`src/rtl/powlib_serializer.sv`:
```
// Wide-to-narrow serializer: accepts one W-bit word and emits it as N beats of
// W/N bits, least-significant beat first, with no idle cycle between words.
module powlib_serializer #(
  parameter int W    = 16,
  parameter int N    = 4,
  parameter int EDBG = 0,
  parameter     ID   = "SERIALIZER"
) (
  input  logic            clk,
  input  logic            rst,
  input  logic [W-1:0]    wrdata,
  input  logic            wrvld,
  output logic            wrrdy,
  output logic [W/N-1:0]  rddata,
  output logic            rdvld,
  input  logic            rdrdy,
  output logic            rdlast
);

  localparam int WO = W / N;
  localparam int CW = (N > 1) ? $clog2(N) : 1;
  localparam logic [CW-1:0] LAST_BEAT = CW'(N - 1);

  typedef enum logic {
    EMPTY = 1'b0,
    BUSY  = 1'b1
  } state_t;

  state_t          state_reg;
  logic [CW-1:0]   cntr_reg;
  logic [W-1:0]    word_reg;
  logic            rdinc;
  logic            wrinc;

  // A misconfigured width split would silently drop upper bits, so stop early.
  generate
    if (EDBG != 0 && (W % N) != 0) begin : g_param_check
      $fatal(1, "%s: W=%0d is not a multiple of N=%0d", ID, W, N);
    end
  endgenerate

  assign rdvld  = (state_reg == BUSY);
  assign rdlast = rdvld && (cntr_reg == LAST_BEAT);
  assign rdinc  = rdvld && rdrdy;
  assign wrrdy  = !rdvld || (rdinc && rdlast);
  assign wrinc  = wrvld && wrrdy;

  generate
    if (N == 1) begin : g_single
      assign rddata = word_reg[WO-1:0];
    end else begin : g_multi
      logic [WO-1:0] beats [N];
      for (genvar gi = 0; gi < N; gi++) begin : g_beat
        assign beats[gi] = word_reg[gi*WO +: WO];
      end
      assign rddata = beats[cntr_reg];
    end
  endgenerate

  // Loading a new word wins over advancing: it only happens when empty or
  // when the final beat is leaving this same cycle.
  always_ff @(posedge clk) begin
    if (rst) begin
      state_reg <= EMPTY;
      cntr_reg  <= '0;
      word_reg  <= '0;
    end else if (wrinc) begin
      word_reg  <= wrdata;
      cntr_reg  <= '0;
      state_reg <= BUSY;
    end else if (rdinc) begin
      if (rdlast) begin
        cntr_reg  <= '0;
        state_reg <= EMPTY;
      end else begin
        cntr_reg  <= cntr_reg + CW'(1);
      end
    end
  end

endmodule

```
`config.mk`:
```
export PLATFORM = asap7
export DESIGN_NAME = powlib_serializer
export DESIGN_NICKNAME = d
export VERILOG_FILES = /design/src/rtl/powlib_serializer.sv
export SDC_FILE = /design/constraint.sdc
export NUM_CORES = 1
export LEC_CHECK = 0
export BUFFER_PORTS_ARGS = -buffer_cell BUFx4_ASAP7_75t_R
export CORE_MARGIN = 3
export CORE_UTILIZATION = 50
export CORNER = TC
export CTS_BUF_LIST = BUFx16f_ASAP7_75t_R
export DETAILED_ROUTE_END_ITERATION = 8
export PLACE_DENSITY = 0.74
export SYNTH_ARGS = -nofsm -noshare
export SYNTH_HDL_FRONTEND = slang
export SYNTH_SLANG_ARGS = --single-unit
```
`constraint.sdc`:
```
# times in ps, capacitances in fF
create_clock -name clk -period 423 [get_ports clk]
set_input_delay 42.3 -clock clk [delete_from_list [all_inputs] [get_ports clk]]
set_output_delay 42.3 -clock clk [all_outputs]
set_load 2 [all_outputs]
```
`asap7_excerpts/config.mk`:
```
# Some lines of asap7/config.mk
# A value set with ?= is a default, which the design's own settings replace.
export DONT_USE_CELLS          = *x1p*_ASAP7* *xp*_ASAP7*
export DONT_USE_CELLS          += SDF* ICG*
export MIN_ROUTING_LAYER       ?= M2
export MIN_CLK_ROUTING_LAYER   ?= M4
export MAX_ROUTING_LAYER       ?= M7
```
`asap7_excerpts/tech.lef`:
```
# Some lines of asap7/lef/asap7_tech_1x_201209.lef
LAYER M2
  TYPE ROUTING ;
  DIRECTION HORIZONTAL ;
  WIDTH 0.018 ;
  PITCH 0.045 0.036 ;
END M2
LAYER M3
  TYPE ROUTING ;
  DIRECTION VERTICAL ;
  PITCH 0.036 ;
  WIDTH 0.018 ;
END M3
LAYER M4
  TYPE ROUTING ;
  DIRECTION HORIZONTAL ;
  PITCH 0.048 ;
  WIDTH 0.024 ;
END M4
LAYER M5
  TYPE ROUTING ;
  DIRECTION VERTICAL ;
  PITCH 0.048 ;
  WIDTH 0.024 ;
END M5
LAYER M6
  TYPE ROUTING ;
  DIRECTION HORIZONTAL ;
  PITCH 0.064 ;
  WIDTH 0.032 ;
END M6
LAYER M7
  TYPE ROUTING ;
  DIRECTION VERTICAL ;
  PITCH 0.064 ;
  WIDTH 0.032 ;
  TYPE ROUTING ;
  DIRECTION VERTICAL ;
END M7
# Some lines of asap7/lef/asap7sc7p5t_28_R_1x_220121a.lef
SITE asap7sc7p5t
  CLASS CORE ;
  SIZE 0.054 BY 0.270 ;
END asap7sc7p5t
```
`asap7_excerpts/setRC.tcl`:
```
# Some lines of asap7/setRC.tcl
# kohm/um and fF/um, for estimates until the routed wires are extracted.
set_layer_rc -layer M2 -resistance 4.62311E-02 -capacitance 1.84542E-01
set_layer_rc -layer M3 -resistance 3.63251E-02 -capacitance 1.53955E-01
set_layer_rc -layer M4 -resistance 2.03083E-02 -capacitance 1.89434E-01
set_layer_rc -layer M5 -resistance 1.93005E-02 -capacitance 1.71593E-01
set_layer_rc -layer M6 -resistance 1.18619E-02 -capacitance 1.76146E-01
set_layer_rc -layer M7 -resistance 1.25311E-02 -capacitance 1.47030E-01
set_wire_rc -signal -resistance 3.23151E-02 -capacitance 1.73323E-01
set_wire_rc -clock -resistance 5.13971E-02 -capacitance 1.44549E-01
```
`asap7_excerpts/cells.lib`:
```
/* Excerpt of the cell library that the flow read, with its values unchanged. It holds, for a
   selection of cell families, the type with the most total area after synthesis (run 1). Some cells
   of the worst setup path after layout (run 1) are included. Delay tables are given for some arcs
   of that path. Further tables are examples, with their first few index points only. Units and
   nominal conditions, the same in each file, are given once. Other cells, attributes and tables are
   omitted. */
/* asap7/lib/NLDM/asap7sc7p5t_AO_RVT_TT_nldm_211120.lib.gz */
library (asap7sc7p5t_AO_RVT_TT_nldm_211120) {
  delay_model : table_lookup;
  capacitive_load_unit (1,ff);
  leakage_power_unit : "1pW";
  time_unit : "1ps";
  voltage_unit : "1V";
  nom_temperature : 25;
  nom_voltage : 0.7;
  operating_conditions (PVT_0P7V_25C) {
    process : 1;
    temperature : 25;
    voltage : 0.7;
  }
  cell (AO21x1_ASAP7_75t_R) {
    area : 0.08748;
    leakage_power () {
      value : 121.333;
    }
    pin (Y) {
      direction : output;
      function : "(A1 * A2) + (B)";
      max_capacitance : 46.08;
    }
    pin (A1) {
      direction : input;
      capacitance : 0.556025;
      rise_capacitance : 0.556025;
      fall_capacitance : 0.547479;
    }
    pin (A2) {
      direction : input;
      capacitance : 0.57002;
      rise_capacitance : 0.57002;
      fall_capacitance : 0.56961;
    }
    pin (B) {
      direction : input;
      capacitance : 0.570737;
      rise_capacitance : 0.56451;
      fall_capacitance : 0.570737;
    }
  }
}
/* asap7/lib/NLDM/asap7sc7p5t_INVBUF_RVT_TT_nldm_220122.lib.gz */
library (asap7sc7p5t_INVBUF_RVT_TT_nldm_211120) {
  lu_table_template (delay_template_7x7_x1) {
    variable_1 : input_net_transition;
    variable_2 : total_output_net_capacitance;
  }
  cell (BUFx4_ASAP7_75t_R) {
    area : 0.10206;
    pin (Y) {
      direction : output;
      function : "A";
      max_capacitance : 184.32;
      timing () {
        related_pin : "A";
        timing_sense : positive_unate;
        timing_type : combinational;
        cell_rise (delay_template_7x7_x1) {
          index_1 ("5, 10, 20, 40, 80, 160, 320");
          index_2 ("2.88, 5.76, 11.52, 23.04, 46.08, 92.16, 184.32");
          values ( \
            "23.7587, 27.5835, 34.109, 46.0553, 69.2477, 115.287, 207.132", \
            "25.4088, 29.4016, 35.8348, 47.7925, 71.0026, 117.017, 208.998", \
            "28.9771, 32.7854, 39.2986, 51.2578, 74.4463, 120.468, 212.361", \
            "35.6106, 39.4194, 45.9622, 57.8366, 80.9503, 126.823, 218.753", \
            "45.6689, 49.6695, 56.3117, 68.2579, 91.2404, 137.248, 229.125", \
            "59.2667, 63.6185, 70.3686, 82.6114, 105.562, 151.419, 242.973", \
            "76.7032, 81.6944, 89.2514, 101.57, 124.54, 170.265, 262.29" \
          );
        }
      }
    }
    pin (A) {
      direction : input;
      capacitance : 0.538751;
      rise_capacitance : 0.538751;
      fall_capacitance : 0.538594;
    }
  }
  cell (INVx1_ASAP7_75t_R) {
    area : 0.04374;
    leakage_power () {
      value : 51.1588;
    }
    pin (Y) {
      direction : output;
      function : "!A";
      max_capacitance : 46.08;
      timing () {
        related_pin : "A";
        timing_sense : negative_unate;
        timing_type : combinational;
        cell_rise (delay_template_7x7_x1) {
          index_1 ("5, 10, 20, 40, 80, 160, 320");
          index_2 ("0.72, 1.44, 2.88, 5.76, 11.52, 23.04, 46.08");
          values ( \
            "6.90715, 9.84125, 15.5755, 26.9756, 49.6911, 95.0852, 185.841", \
            "8.69936, 11.6159, 17.3129, 28.738, 51.4415, 96.774, 187.526", \
            "11.5932, 15.2686, 21.1646, 32.4575, 55.0418, 100.506, 191.151", \
            "15.6899, 20.6986, 28.2361, 39.9619, 62.513, 107.798, 198.791", \
            "21.0838, 28.1233, 38.7407, 54.3196, 77.9532, 123.03, 213.516", \
            "28.5652, 38.3047, 53.061, 74.7708, 106.1, 154.007, 243.749", \
            "38.8422, 52.0426, 72.259, 102.852, 146.785, 210.057, 305.864" \
          );
        }
      }
    }
    pin (A) {
      direction : input;
      capacitance : 0.619928;
      rise_capacitance : 0.619928;
      fall_capacitance : 0.619647;
    }
  }
}
/* asap7/lib/NLDM/asap7sc7p5t_OA_RVT_TT_nldm_211120.lib.gz */
library (asap7sc7p5t_OA_RVT_TT_nldm_211120) {
  cell (OA211x2_ASAP7_75t_R) {
    area : 0.11664;
    leakage_power () {
      value : 158.446;
    }
    pin (Y) {
      direction : output;
      function : "(A1 * B * C) + (A2 * B * C)";
      max_capacitance : 92.16;
    }
    pin (A1) {
      direction : input;
      capacitance : 0.488092;
      rise_capacitance : 0.483123;
      fall_capacitance : 0.488092;
    }
    pin (A2) {
      direction : input;
      capacitance : 0.516908;
      rise_capacitance : 0.516651;
      fall_capacitance : 0.516908;
    }
    pin (B) {
      direction : input;
      capacitance : 0.393812;
      rise_capacitance : 0.393812;
      fall_capacitance : 0.387549;
    }
    pin (C) {
      direction : input;
      capacitance : 0.404454;
      rise_capacitance : 0.404454;
      fall_capacitance : 0.395856;
    }
  }
}
/* asap7/lib/NLDM/asap7sc7p5t_SEQ_RVT_TT_nldm_220123.lib */
library (asap7sc7p5t_SEQ_RVT_TT_nldm_220123) {
  lu_table_template (delay_template_7x7) {
    variable_1 : input_net_transition;
    variable_2 : total_output_net_capacitance;
  }
  power_lut_template (passive_power_template_7x1) {
    variable_1 : input_transition_time;
  }
  cell (DFFHQNx1_ASAP7_75t_R) {
    area : 0.2916;
    leakage_power () {
      value : 229.737;
    }
    pin (QN) {
      direction : output;
      function : "IQN";
      max_capacitance : 46.08;
      timing () {
        related_pin : "CLK";
        timing_sense : non_unate;
        timing_type : rising_edge;
        cell_fall (delay_template_7x7) {
          index_1 ("5, 10, 20, 40, 80, 160, 320");
          index_2 ("0.72, 1.44, 2.88, 5.76, 11.52, 23.04, 46.08");
          values ( \
            "45.3965, 50.6291, 58.9449, 71.3712, 92.0028, 130.155, 205.035", \
            "47.1353, 52.3665, 60.6831, 73.1098, 93.7363, 131.906, 206.78", \
            "50.4067, 55.6394, 63.9543, 76.3841, 97.0178, 135.181, 210.049", \
            "56.0443, 61.2689, 69.5821, 82.014, 102.663, 140.816, 215.688", \
            "63.7522, 69.0054, 77.3232, 89.7627, 110.403, 148.556, 223.446", \
            "74.2208, 79.4393, 87.7537, 100.194, 120.85, 159.017, 233.905", \
            "88.24, 93.4425, 101.744, 114.199, 134.848, 173.039, 247.907" \
          );
        }
      }
    }
    pin (CLK) {
      direction : input;
      capacitance : 0.474736;
      rise_capacitance : 0.474467;
      fall_capacitance : 0.474736;
      internal_power () {
        when : "(!D * !QN)";
        fall_power (passive_power_template_7x1) {
          index_1 ("5, 10, 20");
          values ( \
            "0.573837, 0.570405, 0.564506" \
          );
        }
      }
    }
    pin (D) {
      direction : input;
      capacitance : 0.558822;
      rise_capacitance : 0.558822;
      fall_capacitance : 0.555706;
    }
    ff (IQN,IQNN) {
      clocked_on : "CLK";
      next_state : "!D";
    }
  }
}
```
* The excerpt's cells in the synthesized netlist (run 1)
Instances and area:
- DFFHQNx1 | count 19, area of all instances 5.540 um^2
- OA211x2 | count 21, area of all instances 2.449 um^2
- AO21x1 | count 25, area of all instances 2.187 um^2
- INVx1 | count 22, area of all instances 0.962 um^2
- other types (11) | count 24, area of all instances 2.479 um^2
- total | count 111, area of all instances 13.618 um^2

* Worst setup path after layout (run 1), arc by arc
Loads are pin plus wire capacitance. Wire resistance can move a delay away from a plain table lookup.
Launch: path type register to output, launch clock arrival 35.9 ps
Arc by arc:
- DFFHQNx1 | arc CLK -> QN, edges rise -> fall, input wire delay 0.0 ps, slew at the input 9.5 ps, load 4.72 fF, cell delay 68.3 ps
- INVx1 | arc A -> Y, edges fall -> rise, input wire delay 0.3 ps, slew at the input 49.2 ps, load 3.72 fF, cell delay 34.2 ps
- AO31x2 | arc A1 -> Y, edges rise -> rise, input wire delay 0.2 ps, slew at the input 43.7 ps, load 15.15 fF, cell delay 57.4 ps
- BUFx4 | arc A -> Y, edges rise -> rise, input wire delay 2.5 ps, slew at the input 77.1 ps, load 2.34 fF, cell delay 44.1 ps
End of the path: data arrival time 243.2 ps, required time 380.7 ps, setup slack 137.5 ps

==> summary.md, run 1 <==
| Metric | Value |
|---|---|
| Status | finished, final reports clean |
| Area grow syn2layout | 29.9% |
| Worst R2R End | cntr_reg[0] |
| Hold depth | 2 |
| Die width | about 11 um |
| Synthesized cell area | 13.6 sq um |
| R2R Path Start | cntr_reg[1] |
| Post-synthesis cell count | ~110 |
| Non-filler cells, final | 171 |
| Syn nets | 131 |
| DR pass1 iterations | 2 |
| RSZ-0062 raised after global routing | no |
| Most instantiated cells after synthesis | AO21x1 (25), INVx1 (22), OA211x2 (21) |
| Grt ovf | 0 |
| Footprint of the multi-input gates | 6.31 sq um |
| Routed vias/inst | 5.84 |
| CTS resizes | 0 |
| Critical path required time | 381 ps |
| H-tree depth | 1 |
| Nets@finish | 156 |
| Final Core Density | 70.2% |
| CP Cell Sequence | INVx1, AO31x2, BUFx4 |
| Fill cells | between 150 and 200 |
| Gpl congestion | 0.455 |
| Yosys top cell area share | 40.7% |
| Max Slew Vio Count | 0 |
| Clock Pin Slew Worst Setup and Hold Paths | 10 ps |
| Sequential area share after synthesis | approximately two fifths |
| CTS Buffer Depth | 2 |
| Dpl ws | 163 ps |
| Final ANT Viol Nets | 0 |
| Clock power frac | 44.7% |
| Count leader, synth | AO21x1 |
| Cell internal pwr | 0.000123 W |
| Vias in the first global route | approximately 1000 |
| Setup TNS | 0 ps |
| FF+latch count, synth | 19 |
| Clk sinks | 19 |
| Critical Path Max Stage Delay | 68 ps |
| Pwr dens | 8860 mW/mm^2 |
| Final cycle utilization of the critical path | 67.5% |
| R2R depth | 5 |
| FF/Latch Area | 5.54 sq um |
| Chip Height | between 10 and 15 um |
| Max Clk Rate | 3.50 GHz |
| Overall power | 0.000157 W |
| Largest net degree at the start of global routing | 20 |
| Number of hold buffers added after cts | 0 |
| Synth area leaders | DFFHQNx1 (41%), OA211x2 (18%), AO21x1 (16%) |
| Site Rows | 18 |
| Share of cells above drive strength 1 | 41.5% |
| Sw Ratio | approximately a fifth |
| Net load switching power | 0.0000333 W |
| Drt total wl | 289 um |
| Initial Util | a little over half |
| Worst hold path startpoint | rst |
| Ys flop type | DFFHQNx1 |
| Via count | 999 |
| Asr flop ratio synth | 0% |
| Leak | 16.1 nW |
| Crit path launch | cntr_reg[0] |
| First-pass GRT wire length | 444 um |
| Ys Warns | 1 |
| Crit. End Element | output port |
| Worst path slowest cell | DFFHQNx1 |
| Setup bufs post-CTS | 0 |
| Die area | 126 sq um |
| Total GRT Usage | 2.86% |
| WL M3 | ~120 um |
| IO buf count | 26 |
| Critical path peak fanout | 19 |
| Wire per inst | between 1.5 and 2 um |
| Initial DRC count | 22 |
| Clock skew | between 0.9 and 1 ps |
| Worst-Skew Late Latency | ~36 ps |
| Yosys cell types | 15 |
| DP HPWL | 228 um |
| Uppermost layer routed | M5 |
| Worst Hold End | rdvld |
| Maximum capacitance violations | 0 |
| Routed M2 length | 96 um |
| Final WS setup | 137 ps |
| Largest register FFs | 16 |
| Total CTS buffers | 3 |
| Worst VDD drop | 4.50 mV |
| Final setup violation count | 0 |
| Rel. slew slack | 69.3% |
| CP arrival | about 240 ps |
| Ports | 27 |
| N_diodes | 0 |
| Power share of the combinational group | 16.5% |
| Syn_area_per_cell | 0.123 sq um |
| Slew @ Worst Pin | 98.1 ps |
| R2r setup slk | 161 ps |
| Final hold vios | 0 |
| Min cycle time layout | 286 ps |
| TritonCTS clock tree | done |
| DRC | 0 |
| Crit start category | register |
| Routed length on M4 | 35 um |
| Class of the worst hold path | in -> reg |
| Core area | 25.2 sq um |
| Setup Crit Path Kind | reg -> out |
| Cell accounting for the most synthesized area | DFFHQNx1 |
| Reg power frac | 38.8% |
| Placed cells | 167 |
| CTS root buf | BUFx16f |
-- cells by family after synthesis --
kind of cell,count (synthesis),synth area share (%)
AO/OA/AOI/OAI,49,37.4
buffers and inverters,30,13.0
flip-flops,19,40.7
AND/OR/NAND/NOR,13,8.99
-- cell type report --
type	instances	area share, %
repair buffers	27	15.5
multi-input cells	62	35.7
flip-flops and latches	19	31.3
clock buffers	3	5.44
well taps	36	5.94
inverters	23	5.85
clock inverters	1	0.247
-- cells in the final DEF, fill, tap and decap left out --
cell      synthesis  final
OA21x2            1      1
AND4x2            1      1
AOI21x1           1      1
NAND2x2           1      1
BUFx16f           0      3
OA211x2          21     21
OR3x1             2      2
BUFx3             0      1
AO21x1           25     25
NAND2x1           4      4
BUFx4             0     26
AO31x2            1      1
NOR2x1            5      5
INVx1            22     23
DFFHQNx1         19     19
INVx3             1      1
-- power groups by stage --
stage | combinational [W] | sequential (W) | clock [W]
2_1_floorplan | 0.0000184 | 0.0000616 | 0
3_3_place_gp | 0.0000259 | 0.0000619 | 0
3_5_place_dp | 0.0000260 | 0.0000619 | 0
4_1_cts | 0.0000261 | 0.0000608 | 0.0000700
5_1_grt | 0.0000272 | 0.0000609 | 0.0000725
6_report | 0.0000259 | 0.0000607 | 0.0000700
-- metrics by stage --
step	hold slack [ps]	area, sq um
CTS	22.5	17.7
global placement	61.2	16.7
global route	22.5	17.7
detailed placement	61.7	16.7
finish	22.9	17.7
floorplan	37.0	13.6
-- critical path: cells and delay by family (launching register included) --
kind / cells / cell delay, ps
buf+inv: 2 / 78
compound gates: 1 / 57
flops: 1 / 68
-- layer usage --
metal / vias up / track usage [%]
M2: 508 / 4.83
M4: 20 / 2.17
M3: 46 / 4.90
M7: - / 0
M1: 425 / -
M5: 0 / 2.38
M6: 0 / 0
-- worst max-delay path by stage --
stage	to	slack [ps]	cells after the start
after detailed placement	cntr_reg[0]	163	4
after global placement	cntr_reg[0]	165	5
after CTS	wrrdy	138	3
after global routing	wrrdy	128	3
final	wrrdy	137	3
after floorplan	cntr_reg[0]	194	5
No activity file was read; power rests on OpenSTA's default activity.
==> run 2, diff against run 1 <==
--- a/config.mk
+++ b/config.mk
@@ -7,11 +7,11 @@
 export LEC_CHECK = 0
 export BUFFER_PORTS_ARGS = -buffer_cell BUFx4_ASAP7_75t_R
 export CORE_MARGIN = 3
-export CORE_UTILIZATION = 50
+export CORE_UTILIZATION = 47
 export CORNER = TC
 export CTS_BUF_LIST = BUFx16f_ASAP7_75t_R
 export DETAILED_ROUTE_END_ITERATION = 8
-export PLACE_DENSITY = 0.74
+export PLACE_DENSITY = 0.73
 export SYNTH_ARGS = -nofsm -noshare
 export SYNTH_HDL_FRONTEND = slang
 export SYNTH_SLANG_ARGS = --single-unit
==> constraint.sdc (replaced) <==
# times in ps, capacitances in fF
create_clock -name clk -period 240 [get_ports clk]
set_input_delay 24 -clock clk [delete_from_list [all_inputs] [get_ports clk]]
set_output_delay 24 -clock clk [all_outputs]
set_load 2 [all_outputs]
==> run 2 against run 1 <==
  * Clock skew rose by 0.89 ps
  * Register-to-register slack got worse by 150 ps
  * Critical path depth grew 2
  * First-iteration DRC count grew 27%
  * Clock-buffer cell count did not move
  * Largest cell class unchanged
  * Clock power up 77%
  * Utilization down 2.5 points
  * Power grew 78%
  * The run now ends with setup timing unresolved
  * Wire length up 10%
  * Design area grew 5.0%
  * Global-route usage rose by 0.11 points
  * Largest power group unchanged
==> summary.md, run 2 (synthesis results as in run 1) <==
| Metric | Value |
|---|---|
| Power share of the combinational group | between 10% and 20% |
| Final ANT Viol Nets | 0 |
| RSZ-0062 raised after global routing | yes |
| Cell internal pwr | 0.000219 W |
| Critical path required time | 216 ps |
| Non-filler cells, final | 181 |
| N_diodes | 0 |
| TritonCTS clock tree | done |
| Initial DRC count | 28 |
| Leak | ~18 nW |
| Site Rows | 19 |
| Vias in the first global route | approximately 1000 |
| Rel. slew slack | 71.0% |
| Commonest cells after routing, fill and taps aside | AO21x1 (25), INVx1 (22), OA211x2 (21), BUFx4 (21), DFFHQNx1 (19) |
| Final hold vios | 0 |
| Die width | 11.4 um |
| Sw Ratio | 21.5% |
| Gpl congestion | 0.468 |
| Slew @ Worst Pin | 92.7 ps |
| Reg power frac | 38.2% |
| Clock power frac | roughly 45% |
| H-tree depth | 1 |
| Final setup violation count | 4 |
| Final WS setup | -4.83 ps |
| Total CTS buffers | 3 |
| Via count | 1055 |
| Max Slew Vio Count | 0 |
| Pwr dens | 15000 mW/mm^2 |
| Routed vias/inst | 5.83 |
| Maximum capacitance violations | 0 |
| Most common cell after layout, fill and taps aside | AO21x1 |
| Worst VDD drop | 8.57 mV |
| FF/Latch Area | roughly 5.5 sq um |
| Nets@finish | ~160 |
| DR pass1 iterations | 2 |
| Area grow syn2layout | 36.4% |
| CTS Buffer Depth | 2 |
| Worst-Skew Late Latency | 37 ps |
| Placed cells | 171 |
| Chip Height | 11.4 um |
| CTS root buf | BUFx16f |
| Largest register FFs | 16 |
| Clock Pin Slew Worst Setup and Hold Paths | 11 ps |
| Violated checks | setup timing |
| Share of cells above drive strength 1 | 45.5% |
| WP buf/inv | 2 |
| Class of the worst hold path | in -> reg |
| Clock skew | 1.84 ps |
| Crit. End Element | output port |
| DP HPWL | 240 um |
| DRC | 0 |
| Final cycle utilization of the critical path | 102% |
| Max Clk Rate | 4.08 GHz |
| Net load switching power | 0.0000602 W |
| Footprint of the multi-input gates | between 6 and 7 sq um |
| Clk sinks | 19 |
| Ports | 27 |
| Die area | ~130 sq um |
| Setup Crit Path Kind | reg -> out |
| CP Cell Sequence | BUFx6f, NAND2x1, OA211x2, AO21x1, BUFx4f |
| Wire per inst | between 1.5 and 2 um |
| Overall power | ~0.00028 W |
| Critical path peak fanout | 6 |
| Total GRT Usage | 2.97% |
| Worst path slowest cell | DFFHQNx1 |
| CP arrival | 221 ps |
| Crit start category | register |
| IO buf count | 26 |
| Initial Util | 49.7% |
| Grt ovf | 0 |
| Number of hold buffers added after cts | 0 |
| Status | finished with violations |
| Fill cells | between 150 and 200 |
| Core area | 27.4 sq um |
| First-pass GRT wire length | 476 um |
| Critical Path Max Stage Delay | 65 ps |
| Min cycle time layout | 245 ps |
| CP delay by family, top | flip-flops |
| Drt total wl | about 320 um |
| Largest net degree at the start of global routing | 19 |
==> run 2: changes by cell type in the layout (fill, tap and decap cells not counted), sizes merged <==
| cell | change |
|---|---|
| BUF | +8 |
==> run 2: power groups by stage <==
stage	clock network (W)	logic, W	registers (W)
after floorplan	0	0.0000325	0.000109
after detailed placement	0	0.0000464	0.000109
after global routing	0.000128	0.0000505	0.000107
after global placement	0	0.0000461	0.000109
final	0.000124	0.0000482	0.000107
after CTS	0.000125	0.0000483	0.000107
==> run 2: repair_timing <==
action / in CTS / in global routing
resized for setup: 6 / 1
gates cloned: 1 / 0
setup buffers: 3 / 2
pin swaps: 1 / 4
setup endpoints to repair: 5 / 4
==> run 2: metrics by stage <==
stage          instance area (sq um)  setup TNS [ps]  util (%)  hold slack, ps  setup slack [ps]
2_1_floorplan                   13.6               0         -            18.7              11.2
3_3_place_gp                    16.9               0      61.7            43.2              11.3
3_5_place_dp                    16.9               0      61.7            42.9              7.24
4_1_cts                         18.4           -42.0      67.0            3.30             -10.8
5_1_grt                         18.6           -34.2      67.7            3.39             -9.51
6_report                        18.6           -15.8      67.7            2.63             -4.83
==> run 2: cell type report <==
| cell class | count | area share (%) |
|---|---|---|
| sequential | 19 | 29.8 |
| clock buffer | 3 | 5.18 |
| inverter | 23 | 5.57 |
| clock inverter | 1 | 0.314 |
| multi-input combinational | 62 | 34.0 |
| tap | 38 | 5.97 |
| timing repair buffer | 35 | 19.2 |
==> run 2: final timing paths <==
check / from / end / slack [ps] / depth (start not counted)
hold reg to reg: word_reg[0] / word_reg[0] / 96 / 3
setup / recovery: cntr_reg[1] / rddata[0] / -5 / 5
hold / removal: rst / rdvld / 3 / 2
setup reg to reg: cntr_reg[1] / word_reg[12] / 10 / 6
==> run 2: layer usage <==
metal / vias up / track usage (%) / wire length, um
M3: 51 / 5.18 / 135
M7: - / 0 / 0
M2: 550 / 5.80 / 115
M4: 13 / 2.40 / 41
M1: 441 / - / -
M5: 0 / 1.34 / 25
M6: 0 / 0 / 0
==> run 2: worst reg2reg max path: stages, from the launching register on <==
cell and delay [ps]:
DFFHQNx1 64, BUFx3 29, INVx3 10, AO31x2 32, BUFx3 33, AO21x1 23
OA211x2 27
